<file path="config.mk">
export PLATFORM = ihp-sg13g2
export DESIGN_NAME = fetch_unit
export DESIGN_NICKNAME = d
export VERILOG_FILES = /design/src/rtl/fetch_unit.sv
export SDC_FILE = /design/constraint.sdc
export NUM_CORES = 1
export LEC_CHECK = 0
export BUFFER_PORTS_ARGS = -buffer_cell sg13g2_buf_2
export CORE_MARGIN = 20
export CORE_UTILIZATION = 52
export DETAILED_ROUTE_END_ITERATION = 7
export PLACE_DENSITY_LB_ADDON = 0.08
export SLEW_MARGIN = 15
export SYNTH_ARGS = -nofsm -noshare
export SYNTH_HDL_FRONTEND = slang
export SYNTH_SLANG_ARGS = --single-unit
</file>
<file path="constraint.sdc">
create_clock -name clock -period 1.4 [get_ports clock]
set_clock_uncertainty 0.1 [all_clocks]
set_input_delay 0.07 -clock clock [delete_from_list [all_inputs] [get_ports clock]]
set_output_delay 0.07 -clock clock [all_outputs]
set_load 0.03 [all_outputs]
</file>
<file path="src/rtl/fetch_unit.sv">
// Instruction fetch requester: owns the PC, reads imem combinationally and
// queues {pc, instruction} pairs in a small prefetch FIFO for decode.
module fetch_unit #(
    parameter logic [31:0] RESET_PC   = 32'h0100_0000,
    parameter int          FIFO_DEPTH = 4,
    parameter int          PTR_W      = 2
) (
    input  logic        clock,
    input  logic        reset,
    output logic [31:0] imem_address,
    output logic        imem_read_write,
    output logic [31:0] imem_data_in,
    input  logic [31:0] imem_data_out,
    input  logic        redirect_valid,
    input  logic [31:0] redirect_pc,
    input  logic        halt,
    output logic        inst_valid,
    input  logic        inst_ready,
    output logic [31:0] inst_pc,
    output logic [31:0] inst_data,
    output logic        fetch_misaligned,
    output logic [31:0] fetch_count
);

    localparam logic [PTR_W:0] DEPTH_C = (PTR_W+1)'(FIFO_DEPTH);

    typedef struct packed {
        logic [31:0] pc;
        logic [31:0] data;
    } fifo_entry_t;

    fifo_entry_t      storage [FIFO_DEPTH];
    logic [31:0]      pc;
    logic [PTR_W-1:0] rd_ptr;
    logic [PTR_W-1:0] wr_ptr;
    logic [PTR_W:0]   count;
    logic             pop;
    logic             fetch;
    logic             full;

    assign imem_address    = pc;
    assign imem_read_write = 1'b0;
    assign imem_data_in    = 32'h0;

    assign inst_valid = (count != '0);
    assign inst_pc    = storage[rd_ptr].pc;
    assign inst_data  = storage[rd_ptr].data;

    assign full  = (count == DEPTH_C);
    assign pop   = inst_valid & inst_ready;
    // A full FIFO still accepts a push when the head leaves in the same cycle.
    assign fetch = !reset & !redirect_valid & !halt & !fetch_misaligned & (!full | pop);

    always_ff @(posedge clock) begin
        if (reset) begin
            pc               <= RESET_PC;
            rd_ptr           <= '0;
            wr_ptr           <= '0;
            count            <= '0;
            fetch_misaligned <= 1'b0;
            fetch_count      <= 32'h0;
        end else if (redirect_valid) begin
            // Flush drops any concurrent pop; the target is word-aligned for fetch.
            pc               <= {redirect_pc[31:2], 2'b00};
            rd_ptr           <= '0;
            wr_ptr           <= '0;
            count            <= '0;
            fetch_misaligned <= (redirect_pc[1:0] != 2'b00);
        end else begin
            if (fetch) begin
                storage[wr_ptr] <= '{pc: pc, data: imem_data_out};
                wr_ptr          <= wr_ptr + 1'b1;
                pc              <= pc + 32'd4;
                fetch_count     <= fetch_count + 32'd1;
            end
            if (pop)
                rd_ptr <= rd_ptr + 1'b1;
            if (fetch && !pop)
                count <= count + 1'b1;
            else if (pop && !fetch)
                count <= count - 1'b1;
        end
    end

endmodule

</file>
Word-level counts from Yosys, hierarchy flattened
Memory sizes are Yosys's and may differ from the RTL's. A register that Yosys moved wholly into a read port is not among the register bits.
Cells that the tools add are included.
Widths: inputs -> output; s select.
{ "word_totals": {"regBits": 72, "ramBits": 256, "word_cells": 47, "mem_count": 1} }
{ "classes": {"n_addsub": 6, "n_eq_ne": 1, "mux": 10, "bitwise_logic": 7, "reduce_logical": 15} }
{ "memory_table": {"columns": ["name", "depth", "word_bits", "rd", "rd_clocked_by_memory_dff", "write_ports", "line", "rtl"], "rows": [
  ["storage", 4, 64, 1, 1, 1, "32", "fifo_entry_t storage [FIFO_DEPTH];"]
]} }
{ "op_table": {"columns": ["op", "n"], "rows": [
  ["$mux 32", 2],
  ["$add 32x1->32 const B", 1],
  ["$add 32x3->32 const B", 1],
  ["$logic_not 1->1", 7],
  ["$mux 3", 2],
  ["$reduce_bool 2->1", 3],
  ["$and 1x1->1", 5],
  ["$add 2x1->2 const B", 2],
  ["$mux 1", 4],
  ["$mux 2", 2],
  ["$add 3x1->3 const B", 1],
  ["$eq 3x3->1 const B", 1],
  ["$reduce_bool 3->1", 1],
  ["$sub 3x1->3 const B", 1],
  ["$logic_and 1x1->1", 2],
  ["$reduce_and 2->1", 1],
  ["$reduce_or 2->1", 1],
  ["$not 1->1", 1],
  ["$or 1x1->1", 1]
]} }

Depth between registers and ports, before layout
Gate-level depths: netlist of the first run.
{ "logic_depth": {"ltp_word": 9, "ltp_mapped": 10, "ltp_nobuf": 5} }

Worst setup path before layout of the first run
OpenSTA, ideal clock, no wires.
{ "synth_timing": {"kind": "flip-flop to flip-flop", "from": "register pc[3] (netlist: imem_address[3])", "to": "register pc[31] (netlist: imem_address[31])", "setup_time_ns": 0.126, "arrival_time_ns": 1.295, "path_slack_ns": -0.121, "stages_incl_launch_ff": 9, "synth_period_minus_slack_ns": 1.521, "path_cell_list": "dfrbpq_1 -> buf_1 -> and4_1 -> buf_1 -> nand4_1 -> buf_2 -> nor4_1 -> mux2_1 -> a21oi_1"} }
{ "synth_between": {"elab_chain_len": 3} }
{ "synth_lines": {"columns": ["element", "line", "rtl"], "rows": [
  ["start, declared", "33", "logic [31:0] pc;"],
  ["start signal, assigned", "64", "pc <= {redirect_pc[31:2], 2'b00};"],
  ["start signal, assigned", "73", "pc <= pc + 32'd4;"],
  ["$add 32x3->32", "73", null],
  ["$mux 32", "70", "if (fetch) begin"],
  ["$mux 32", "62", "end else if (redirect_valid) begin"]
]} }
No other way between the ends. The select of a mux whose other input is x is not followed.
A chain may end at the register's enable or synchronous reset.

Worst setup path in the final report of the first run
{ "layout_timing": {"from": "register fetch_misaligned", "to": "memory storage[3][47] in the netlist's numbering"} }
{ "layout_between": {"elab_chain_len": 7} }
{ "layout_lines": {"columns": ["element", "line", "rtl"], "rows": [
  ["start, declared", "21", "output logic fetch_misaligned,"],
  ["start signal, assigned", "68", "fetch_misaligned <= (redirect_pc[1:0] != 2'b00);"],
  ["$logic_not 1->1", "52", "assign fetch = !reset & !redirect_valid & !halt & !fetch_misaligned & (!full | pop);"],
  ["$and 1x1->1 (2 in series)", "52", null],
  ["$mux 1", "70", null],
  ["$mux 1", "62", null],
  ["$mux 1", "55", "if (reset) begin"],
  ["$mux 1 (implied by the code)", "71", "storage[wr_ptr] <= '{pc: pc, data: imem_data_out};"],
  ["end, declared", "32", null]
]} }
No other way between the ends.

==> metrics.md, run 1 <==
| Metric | Value |
|---|---|
| Status | `finished with violations` |
| Failing checks | `setup timing` |
| Global Route Metal4 Usage | `0.0356%` |
| I/O Buffers | `194` |
| Period utilisation layout | `102%` |
| Grt peak-use layer | `Metal2` |
| GRT Util Overall | `under 10%` |
| CTS root buffer | `buf_8` |
| Routed Antenna Nets | `0` |
| WHS Path Cells | `5` |
| Setup crit start kind | `register` |
| Yosys top cell area share | `56.9%` |
| PD cells | `597 mW/mm2` |
| Largest net degree at the start of global routing | `9` |
| Worst min-delay path endpoint | `rd_ptr[1]$_SDFFE_PP0P_` |
| Clock Path Buffers | `3` |
| Drt total wl | `approximately 54 mm` |
| Total CTS buffers | `49` |
| Slowest stage cell, crit path | `or4_1` |
| Commonest non-fill, non-tap cell in the layout | `tiehi` |
| Leakage | `1.23 uW` |
| RSZ-0062 raised after global routing | `true` |
| Max FO, Critical Path | `7` |
| Yosys warning count | `1` |
| First-pass GRT wire length | `~82 mm` |
| Reg clk slew, reported paths | `0.03 ns` |
| R2r setup slk | `-0.02 ns` |
| Hold WS | `between 0.08 and 0.09 ns` |
| Gpl congestion | `0.555` |
| Initial Utilization | `52.8%` |
| Die area | `0.0730 mm2` |
| Tightest Hold Check Type | `primary input to register` |
| Drc violations | `0` |
| Commonest cells after routing, fill and taps aside | `tiehi, dfrbpq_1, mux2_1` |
| Remaining global-route overflow | `0` |
| Die Y | `270 um` |
| CORE AREA | `about 0.052 mm2` |
| TAP cells | `0` |
| Ys flop type | `dfrbpq_1` |
| Max VDD drop | `roughly 0.011 V` |
| CP Capture Type | `register` |
| Worst Path Required | `approximately 1.5 ns` |
| Via/cell ratio | `5.45` |
| Crit path kind | `register to register` |
| Most used cell, CP | `buf_4` |
| Crit path arrival time | `1.50 ns` |
| Post-synth top area cell | `dfrbpq_1` |
| #FFs+latches synth | `320` |
| Max Slew Vio Count | `0` |
| Share of post-route cells with drive strength above 1 | `20.2%` |
| Setup-failing EPs final | `60` |
| Avg Inst Size Synth | `23.7 um2` |
| Syn Inst Count | `1,164` |
| Max-capacitance violation count | `0` |
| Final Hold Viols | `0` |
| Slew Limit Headroom | `90.2%` |
| Metal2 WL | `roughly 29 mm` |
| Max Fclk | `703 MHz` |
| Worst R2R End | `storage[3][47]$_DFFE_PP_` |
| FF-to-FF Start | `fetch_misaligned$_SDFFE_PP0P_` |
| Starting DRT DRC Count | `372` |
| Cell area after synthesis | `0.0275 mm2` |
| Max-fanout violation count | `0` |
| Ports | `232` |
| P&R area growth vs syn | `36.5%` |
| Iteration count of the initial detailed-routing pass | `4` |
| Vias in the first global route | `11,300` |
| Row count | `60` |
| Initial antenna violation count | `0` |
| Die Span X | `270 um` |
| Post-route minimum period | `approximately 1.4 ns` |
| Antenna cells | `0` |
| Routing usage on Metal3 | `15.5%` |
| DP HPWL | `around 41 mm` |
| DR WL Metal3 | `24.1 mm` |
| Metal2 global-route usage | `a little under a quarter` |
| Hold Path Origin | `inst_ready` |
| CTS tree | `built` |
| Final WS setup | `-0.0234 ns` |
| CTS sink count | `320` |
| Crit-path cells | `or4_1 -> a21oi_2 -> buf_4 -> nand3_1 -> buf_4 -> buf_2 -> buf_4 -> mux2_1` |
| Netlist cell types | `33` |
| # placed instances | `1,762` |
| Slew @ Worst Pin | `0.246 ns` |
| Per-cell routed wire length | `28.2 um` |
| Final std cells w/o fill | `1,917` |
| Metal4 wire length | `approximately 740 um` |
| Top post-synthesis cells by area | `dfrbpq_1, mux2_1, mux4_1` |
| Final Net Count | `1,988` |
| Post-synthesis sequential area ratio | `56.9%` |
| Reg2Reg Depth | `8` |
| CP max stage delay | `between 0.15 and 0.2 ns` |
| DR vias | `between 10,000 and 15,000` |
| H-tree Lvls | `3` |
| Clk Latency, worst-skew pair | `0.31 ns` |
==> cells by family after synthesis <==
kind of cell	Yosys count	share of synthesized area, %
buffers and inverters	161	4.64
XOR/XNOR	21	1.11
other	2	0.0527
AND/OR/NAND/NOR	243	8.26
AO/OA/AOI/OAI	97	3.41
multiplexers	320	25.6
flip-flops	320	56.9
==> where the power goes <==
part           total [uW]  switching (uW)  internal [uW]
clock                7180            2570           4610
combinational        2080            1070           1010
sequential          13200             165          13000
total               22400            3800          18600
==> worst max-delay path by stage <==
| stage | startpoint | to | slack (ns) | cells after the start |
|---|---|---|---|---|
| global placement | halt | fetch_count[25]$_SDFFE_PP0P_ | -0.08 | 7 |
| detailed placement | halt | storage[3][15]$_DFFE_PP_ | -0.12 | 8 |
| finish | fetch_misaligned$_SDFFE_PP0P_ | storage[3][47]$_DFFE_PP_ | -0.02 | 8 |
| floorplan | imem_address[8]$_SDFFE_PP0P_ | imem_address[31]$_SDFFE_PP0P_ | -0.04 | 8 |
| global route | fetch_misaligned$_SDFFE_PP0P_ | storage[3][47]$_DFFE_PP_ | -0.12 | 8 |
| CTS | fetch_misaligned$_SDFFE_PP0P_ | storage[3][47]$_DFFE_PP_ | -0.009 | 8 |
==> worst max-delay path: cells and delay by family, from the launching register on <==
family | cells | cell delay (ns)
AOI/OAI and AO/OA | 1 | 0.13
buffers and inverters | 4 | 0.48
and+or+nand+nor | 2 | 0.28
DFF | 1 | 0.18
muxes | 1 | 0.14
==> Yosys cell counts, drive strengths merged, types with 18 or more instances <==
cell and number:
dfrbpq 320, mux2 258, buf 152, mux4 62
nor2 50, a21oi 45, nand2 40, o21ai 29
nand4 25, nand3 23, nor2b 19, a22oi 18
==> layer usage <==
metal,up-vias,part of all wire [%]
Metal3,123,45
Metal4,4,1.4
Metal2,4684,54
Metal1,5643,-
Metal5,-,0.028
==> cell type report <==
class                   instances  area (um2)
repair buffers                501        6540
multi-input cells             681       10700
inverters                       9        49.0
tie cells                     357        2590
clock buffers                  49        2030
flip-flops and latches        320       15700
fillers                      2161       14600
==> repair_timing <==
action | CTS | global route
resized for setup | 39 | 69
hold endpoints to repair | 161 | 0
gates cloned | 0 | 0
hold buffers | 67 | 0
setup buffers | 9 | 31
endpoints found under the setup margin | 293 | 320
pin swaps | 7 | 15
==> stage by stage <==
step	utilization, %	setup slack (ns)	total power, uW	setup TNS (ns)	area, um2
detailed placement	63.5	-0.116	15100	-10.88	33100
finish	72.1	-0.0234	22400	-0.644	37600
floorplan	-	-0.0368	14500	-0.102	30300
CTS	70.2	-0.00878	22400	-0.0697	36600
global route	72.1	-0.115	23000	-16.04	37600
global placement	63.5	-0.0766	15100	-7.37	33100
==> registers in the layout, summed over array words and instances, names as in the netlist, named ones only <==
signal            count
storage             248
fetch_count          32
imem_address         30
count                 3
rd_ptr                2
wr_ptr                2
fetch_misaligned      1
No activity file was read; power rests on OpenSTA's default activity.
==> inputs of run 2 (changes only) <==
--- a/config.mk
+++ b/config.mk
@@ -7,8 +7,9 @@
 export LEC_CHECK = 0
 export BUFFER_PORTS_ARGS = -buffer_cell sg13g2_buf_2
 export CORE_MARGIN = 20
-export CORE_UTILIZATION = 52
+export CORE_UTILIZATION = 50
 export DETAILED_ROUTE_END_ITERATION = 7
+export GPL_TIMING_DRIVEN = 0
 export PLACE_DENSITY_LB_ADDON = 0.08
 export SLEW_MARGIN = 15
 export SYNTH_ARGS = -nofsm -noshare
==> run 2 against run 1 <==
The flow still finishes with violations (setup timing). Non-clock buffer count grew 64. First-iteration DRC count grew 36%. Clock power grew 0.7%. Global-route usage grew 0.85 points.
==> metrics.md, run 2 (synthesized netlist as in run 1, its figures left out) <==
| Metric | Value |
|---|---|
| Worst min-delay path endpoint | `count[2]$_SDFFE_PP0P_ (was rd_ptr[1]$_SDFFE_PP0P_)` |
| End-of-flow core utilization | `74.5% (was 72.1%)` |
| Max Fclk | `639 MHz (was 703 MHz)` |
| Metal4 wire length | `1.56 mm (was 740 um)` |
| FF-to-FF Start | `fetch_misaligned$_SDFFE_PP0P_ (unchanged)` |
| Per-cell routed wire length | `31.4 um (was 28.2 um)` |
| Final WS setup | `-0.166 ns (was -0.0234 ns)` |
| Share of post-route cells with drive strength above 1 | `24.6% (was 20.2%)` |
| Tot Pwr | `22,700 uW (was 22,400 uW)` |
| Final Hold Viols | `0 (unchanged)` |
| Reg2Reg Depth | `9 (was 8)` |
| Max-capacitance violation count | `0 (unchanged)` |
| Largest net degree at the start of global routing | `9 (unchanged)` |
| Leakage | `1.26 uW (was 1.23 uW)` |
| TAP cells | `0 (unchanged)` |
| CTS root buffer | `buf_8 (unchanged)` |
| Commonest cells after routing, fill and taps aside | `tiehi, dfrbpq_1, mux2_1 (unchanged)` |
| Total CTS buffers | `49 (unchanged)` |
| Die Span X | `275 um (was 270 um)` |
| Routed Antenna Nets | `0 (unchanged)` |
| Via/cell ratio | `5.62 (was 5.45)` |
| P&R area growth vs syn | `46.2% (was 36.5%)` |
| Die Y | `275 um (was 270 um)` |
| Post-route minimum period | `1.57 ns (was 1.42 ns)` |
| Slew @ Worst Pin | `0.305 ns (was 0.246 ns)` |
| Reg clk slew, reported paths | `0.03 ns (about the same)` |
| H-tree Lvls | `3 (unchanged)` |
| Largest register FFs | `248 (unchanged)` |
| CORE AREA | `0.0540 mm2 (was 0.0521 mm2)` |
| Initial Utilization | `51.0% (was 52.8%)` |
| Crit path arrival time | `1.65 ns (was 1.50 ns)` |
| DR vias | `11,100 (was 10,500)` |
| Crit path kind | `register to register (unchanged)` |
| Remaining global-route overflow | `0 (unchanged)` |
| Tightest Hold Check Type | `primary input to register (unchanged)` |
| Vias in the first global route | `11,800 (was 11,300)` |
| Row count | `61 (was 60)` |
| I/O Buffers | `191 (was 194)` |
| Status | `finished with violations (unchanged)` |
| Initial antenna violation count | `0 (unchanged)` |
| PD cells | `565 mW/mm2 (was 597 mW/mm2)` |
| Iteration count of the initial detailed-routing pass | `4 (unchanged)` |
| Period utilisation layout | `112% (was 102%)` |
| Slowest stage cell, crit path | `dfrbpq_2 (was or4_1)` |
| Starting DRT DRC Count | `505 (was 372)` |
| Max FO, Critical Path | `8 (was 7)` |
| Max Slew Vio Count | `0 (unchanged)` |
| Drc violations | `0 (unchanged)` |
| Worst Path Required | `1.48 ns (about the same)` |
| Clock Path Buffers | `3 (unchanged)` |
| DR WL Metal3 | `26.6 mm (was 24.1 mm)` |
| Final Net Count | `2,052 (was 1,988)` |
| Gpl congestion | `0.562 (was 0.555)` |
| GRT Util Overall | `10.3% (was 9.47%)` |
| Clk Latency, worst-skew pair | `0.32 ns (was 0.31 ns)` |
| R2r setup slk | `-0.17 ns (was -0.02 ns)` |
| Max VDD drop | `0.0135 V (was 0.0112 V)` |
| Max-fanout violation count | `0 (unchanged)` |
| CP Capture Type | `register (unchanged)` |
| RSZ-0062 raised after global routing | `true (unchanged)` |
| Failing checks | `setup timing (unchanged)` |
| CTS tree | `built (unchanged)` |
| CTS sink count | `320 (unchanged)` |
| Most flops, register | `storage (unchanged)` |
| Setup crit start kind | `register (unchanged)` |
| Setup crit start | `fetch_misaligned$_SDFFE_PP0P_ (unchanged)` |
| DP HPWL | `44.9 mm (was 41.1 mm)` |
| Worst R2R End | `storage[0][35]$_DFFE_PP_ (was storage[3][47]$_DFFE_PP_)` |
| Setup WS pre-CTS | `-0.906 ns (was -0.116 ns)` |
| Hold Path Origin | `inst_ready (unchanged)` |
| Metal2 WL | `34.1 mm (was 29.2 mm)` |
| Slew Limit Headroom | `87.8% (was 90.2%)` |
| First-pass GRT wire length | `89.9 mm (was 81.5 mm)` |
| Crit-path cells | `or4_1 -> buf_1 -> a21o_2 -> nor3_2 -> buf_8 -> buf_1 -> buf_8 -> buf_16 -> mux2_1 (was or4_1 -> a21oi_2 -> buf_4 -> nand3_1 -> buf_4 -> buf_2 -> buf_4 -> mux2_1)` |
| Commonest non-fill, non-tap cell in the layout | `tiehi (unchanged)` |
| Antenna cells | `0 (unchanged)` |
| CP max stage delay | `0.19 ns (about the same)` |
| Ports | `232 (unchanged)` |
| Drt total wl | `62.2 mm (was 54.0 mm)` |
| Setup-failing EPs final | `296 (was 60)` |
| WHS Path Cells | `4 (was 5)` |
| Die area | `0.0754 mm2 (was 0.0730 mm2)` |
[run 2: changes by cell type in the layout (fill, tap and decap cells not counted), sizes merged]
cell and delta:
buf +65, dlygate4sd3 -1
[run 2: layer usage]
metal   track usage, %  part of all wire, %  vias up
Metal4           0.255                  2.5        0
Metal1               -                    -     5791
Metal5               0                    0        -
Metal2            25.7                   55     5137
Metal3            16.3                   43      213
[run 2: area by class of cell]
type                            count  area, um2
Inverter                            9       49.0
Fill cell                        2052      13800
Timing Repair Buffer              434       6990
Tie cell                          357       2590
Clock buffer                       49       2030
Sequential cell                   320      15700
Buffer                            131       2090
Multi-Input combinational cell    681      10800
[run 2: worst max-delay path: cells and delay by family (launching register included)]
family	cells	cell delay, ns
compound gates	1	0.17
flops	1	0.19
buf+inv	5	0.47
simple gates	2	0.32
mux	1	0.16
[run 2: worst max path at each step]
stage | end | slack, ns | cells after the start
after global routing | storage[2][54]$_DFFE_PP_ | -0.24 | 10
after floorplan | imem_address[31]$_SDFFE_PP0P_ | -0.04 | 8
final | storage[0][35]$_DFFE_PP_ | -0.17 | 9
after detailed placement | storage[3][47]$_DFFE_PP_ | -0.91 | 12
after global placement | storage[3][59]$_DFFE_PP_ | -0.30 | 9
after CTS | storage[2][59]$_DFFE_PP_ | -0.26 | 11
[run 2: timing repair]
action                     4_1_cts  5_1_grt
cloned                           0        0
setup buffers                   58       51
hold buffers                    66        0
setup endpoints to repair      372      369
gates resized for setup        342      142
pin swaps                       55       51
hold endpoints to repair       162        0
[run 2: stage by stage]
stage	instance area (um2)	setup TNS [ns]	hold slack, ns	instances
4_1_cts	38900	-53.20	0.00184	1951
2_1_floorplan	30300	-0.102	0.0799	1519
3_5_place_dp	32500	-200.49	0.158	1785
6_report	40300	-27.61	0.0373	1981
5_1_grt	40300	-53.11	0.0373	1981
3_3_place_gp	32000	-84.70	0.153	1710
[run 2: power breakdown]
group | switching [uW] | internal, uW
Sequential | 179 | 13000
Clock | 2620 | 4610
Combinational | 1140 | 1170
Total | 3940 | 18800
==> inputs of run 3 (changes only) <==
--- a/config.mk
+++ b/config.mk
@@ -6,11 +6,12 @@
 export NUM_CORES = 1
 export LEC_CHECK = 0
 export BUFFER_PORTS_ARGS = -buffer_cell sg13g2_buf_2
+export CORE_ASPECT_RATIO = 0.6
 export CORE_MARGIN = 20
-export CORE_UTILIZATION = 50
+export CORE_UTILIZATION = 52
 export DETAILED_ROUTE_END_ITERATION = 7
 export GPL_TIMING_DRIVEN = 0
-export PLACE_DENSITY_LB_ADDON = 0.08
+export PLACE_DENSITY_LB_ADDON = 0.12
 export SLEW_MARGIN = 15
 export SYNTH_ARGS = -nofsm -noshare
 export SYNTH_HDL_FRONTEND = slang
==> run 3 against run 2 <==
The run still ends with setup timing unresolved. Hold slack improved by 0.050 ns. Via count rose by 1.2%. Global-route usage increased by 0.66 points. Critical path depth is 2 lower. Wire length increased by 2.5%. Non-clock buffer count increased by 8. Final cell count increased by 0.40%. Count of clock-buffer cells in the layout unchanged. Design area rose by 1.2%. Critical path type unchanged. Critical endpoint is now fetch_count[25]$_SDFFE_PP0P_. Highest routed layer is now Metal5.
==> metrics.md, run 3 (synthesized netlist as in run 1, its figures left out) <==
| Metric | Value |
|---|---|
| Worst Path Required | `1.45 ns (was 1.48 ns)` |
| Slowest stage cell, crit path | `or4_1 (was dfrbpq_2)` |
| Max FO, Critical Path | `4 (was 8)` |
| Max Fclk | `604 MHz (was 639 MHz)` |
| Period utilisation layout | `118% (was 112%)` |
| Antenna cells | `0 (unchanged)` |
| CORE AREA | `0.0516 mm2 (was 0.0540 mm2)` |
| Die Y | `218 um (was 275 um)` |
| GRT Util Overall | `11.0% (was 10.3%)` |
| Commonest cells after routing, fill and taps aside | `tiehi, dfrbpq_1, mux2_1 (unchanged)` |
| Grt peak-use layer | `Metal2 (unchanged)` |
| Metal2 WL | `34.1 mm (about the same)` |
| Leakage | `1.11 uW (was 1.26 uW)` |
| Max VDD drop | `0.00969 V (was 0.0135 V)` |
| Reg clk slew, reported paths | `0.03 ns (about the same)` |
| Initial Utilization | `53.4% (was 51.0%)` |
| Slew @ Worst Pin | `0.292 ns (was 0.305 ns)` |
| Global Route Metal4 Usage | `0.254% (was 0.255%)` |
| Ports | `232 (unchanged)` |
| Drc violations | `0 (unchanged)` |
| Max-fanout violation count | `0 (unchanged)` |
| Max-capacitance violation count | `0 (unchanged)` |
| Gpl congestion | `0.541 (was 0.562)` |
| CP Capture Type | `register (unchanged)` |
| Per-cell routed wire length | `32.1 um (was 31.4 um)` |
| Routing usage on Metal3 | `18.1% (was 16.3%)` |
| Crit path arrival time | `1.70 ns (was 1.65 ns)` |
| TAP cells | `0 (unchanged)` |
| Crit path kind | `register to register (unchanged)` |
| Die area | `0.0736 mm2 (was 0.0754 mm2)` |
| Iteration count of the initial detailed-routing pass | `4 (unchanged)` |
| Post-route minimum period | `1.66 ns (was 1.57 ns)` |
| Final Hold Viols | `0 (unchanged)` |
| Drt total wl | `63.8 mm (was 62.2 mm)` |
| RSZ-0062 raised after global routing | `true (unchanged)` |
| Largest register FFs | `248 (unchanged)` |
| CTS tree | `built (unchanged)` |
| Share of post-route cells with drive strength above 1 | `25.1% (was 24.6%)` |
| End-of-flow core utilization | `79.0% (was 74.5%)` |
| Status | `finished with violations (unchanged)` |
| Clk Latency, worst-skew pair | `0.26 ns (was 0.32 ns)` |
| Setup-failing EPs final | `311 (was 296)` |
| Metal2 global-route usage | `26.3% (was 25.7%)` |
| Reg2Reg Depth | `7 (was 9)` |
| Routed Antenna Nets | `0 (unchanged)` |
| Via/cell ratio | `5.67 (was 5.62)` |
| Starting DRT DRC Count | `533 (was 505)` |
| Crit-path cells | `or4_1 -> a21oi_2 -> buf_2 -> nand4_1 -> buf_1 -> nor4_1 -> mux2_1 (was or4_1 -> buf_1 -> a21o_2 -> nor3_2 -> buf_8 -> buf_1 -> buf_8 -> buf_16 -> mux2_1)` |
| Hold WS | `0.0875 ns (was 0.0373 ns)` |
| Setup crit start kind | `register (unchanged)` |
| DR WL Metal3 | `28.0 mm (was 26.6 mm)` |
| Initial antenna violation count | `0 (unchanged)` |
| Final std cells w/o fill | `1,989 (was 1,981)` |
| DP HPWL | `44.8 mm (was 44.9 mm)` |
| Most flops, register | `storage (unchanged)` |
| WHS Path Cells | `4 (unchanged)` |
| P&R area growth vs syn | `48.0% (was 46.2%)` |
| PD cells | `571 mW/mm2 (was 565 mW/mm2)` |
| Max Slew Vio Count | `0 (unchanged)` |
| CTS root buffer | `buf_16 (was buf_8)` |
| Slew Limit Headroom | `88.4% (was 87.8%)` |
| Commonest non-fill, non-tap cell in the layout | `tiehi (unchanged)` |
| Metal4 wire length | `1.63 mm (was 1.56 mm)` |
| CTS sink count | `320 (unchanged)` |
| CP max stage delay | `0.26 ns (was 0.19 ns)` |
| # placed instances | `1,785 (unchanged)` |
| Die Span X | `337 um (was 275 um)` |
| Largest net degree at the start of global routing | `9 (unchanged)` |
| Total CTS buffers | `49 (unchanged)` |
| Remaining global-route overflow | `0 (unchanged)` |
| Tightest Hold Check Type | `primary input to register (unchanged)` |
| Failing checks | `setup timing (unchanged)` |
| DR vias | `11,300 (was 11,100)` |
| I/O Buffers | `191 (unchanged)` |
| Final WS setup | `-0.257 ns (was -0.166 ns)` |
| First-pass GRT wire length | `93.4 mm (was 89.9 mm)` |
| Vias in the first global route | `12,100 (was 11,800)` |
| Final Net Count | `2,060 (was 2,052)` |
| Row count | `46 (was 61)` |
| H-tree Lvls | `3 (unchanged)` |
| Clock Path Buffers | `3 (unchanged)` |
-- run 3: changes by cell type in the layout (fill, tap and decap cells not counted), sizes merged --
| cell | before | now |
|---|---|---|
| dlygate4sd3 | 66 | 65 |
| buf | 548 | 557 |
-- run 3: cell type report --
cell class / instances / area [um2]
Inverter: 9 / 49.0
Timing Repair Buffer: 441 / 7400
Buffer: 132 / 1950
Fill cell: 1757 / 10800
Sequential cell: 320 / 15700
Tie cell: 357 / 2590
Multi-Input combinational cell: 681 / 10800
Clock buffer: 49 / 2220
-- run 3: repair_timing --
item                                    4_1_cts  5_1_grt
endpoints found under the hold margin       159        0
endpoints found under the setup margin      366      365
setup buffers                                97       32
hold buffers                                 65        0
cloned                                        0        0
gates resized for setup                     403      106
pin swaps                                    86       21
-- run 3: final timing paths --
path | startpoint | slack, ns | endpoint
hold / removal | inst_ready | 0.09 | register
setup reg to reg | fetch_misaligned$_SDFFE_PP0P_ | -0.26 | fetch_count[25]$_SDFFE_PP0P_
hold reg to reg | storage[3][62]$_DFFE_PP_ | 0.18 | storage[3][62]$_DFFE_PP_
setup / recovery | fetch_misaligned$_SDFFE_PP0P_ | -0.26 | fetch_count[25]$_SDFFE_PP0P_
-- run 3: worst max-delay path: cells and delay by family (launching register included) --
kind,cells,cell delay [ns]
compound gates,1,0.17
buf+inv,2,0.26
flops,1,0.18
simple gates,3,0.62
mux,1,0.20
-- run 3: stage by stage --
step	area [um2]	power, uW	setup TNS, ns	worst slack [ns]
detailed placement	32500	15200	-215.07	-0.985
global placement	32000	15100	-88.04	-0.336
CTS	40000	23200	-67.56	-0.310
finish	40800	23300	-57.94	-0.257
global route	40800	23800	-76.66	-0.327
floorplan	30300	14500	-0.102	-0.0368
-- run 3: report_power, final --
part	total, uW	switching, uW	internal, uW
sequential	13200	184	13000
clock	7750	2660	5090
combinational	2320	1140	1180
-- run 3: routing by layer --
layer | vias to the layer above | part of all wire [%]
Metal5 | - | 0.056
Metal2 | 5218 | 54
Metal4 | 4 | 2.6
Metal1 | 5795 | -
Metal3 | 256 | 44
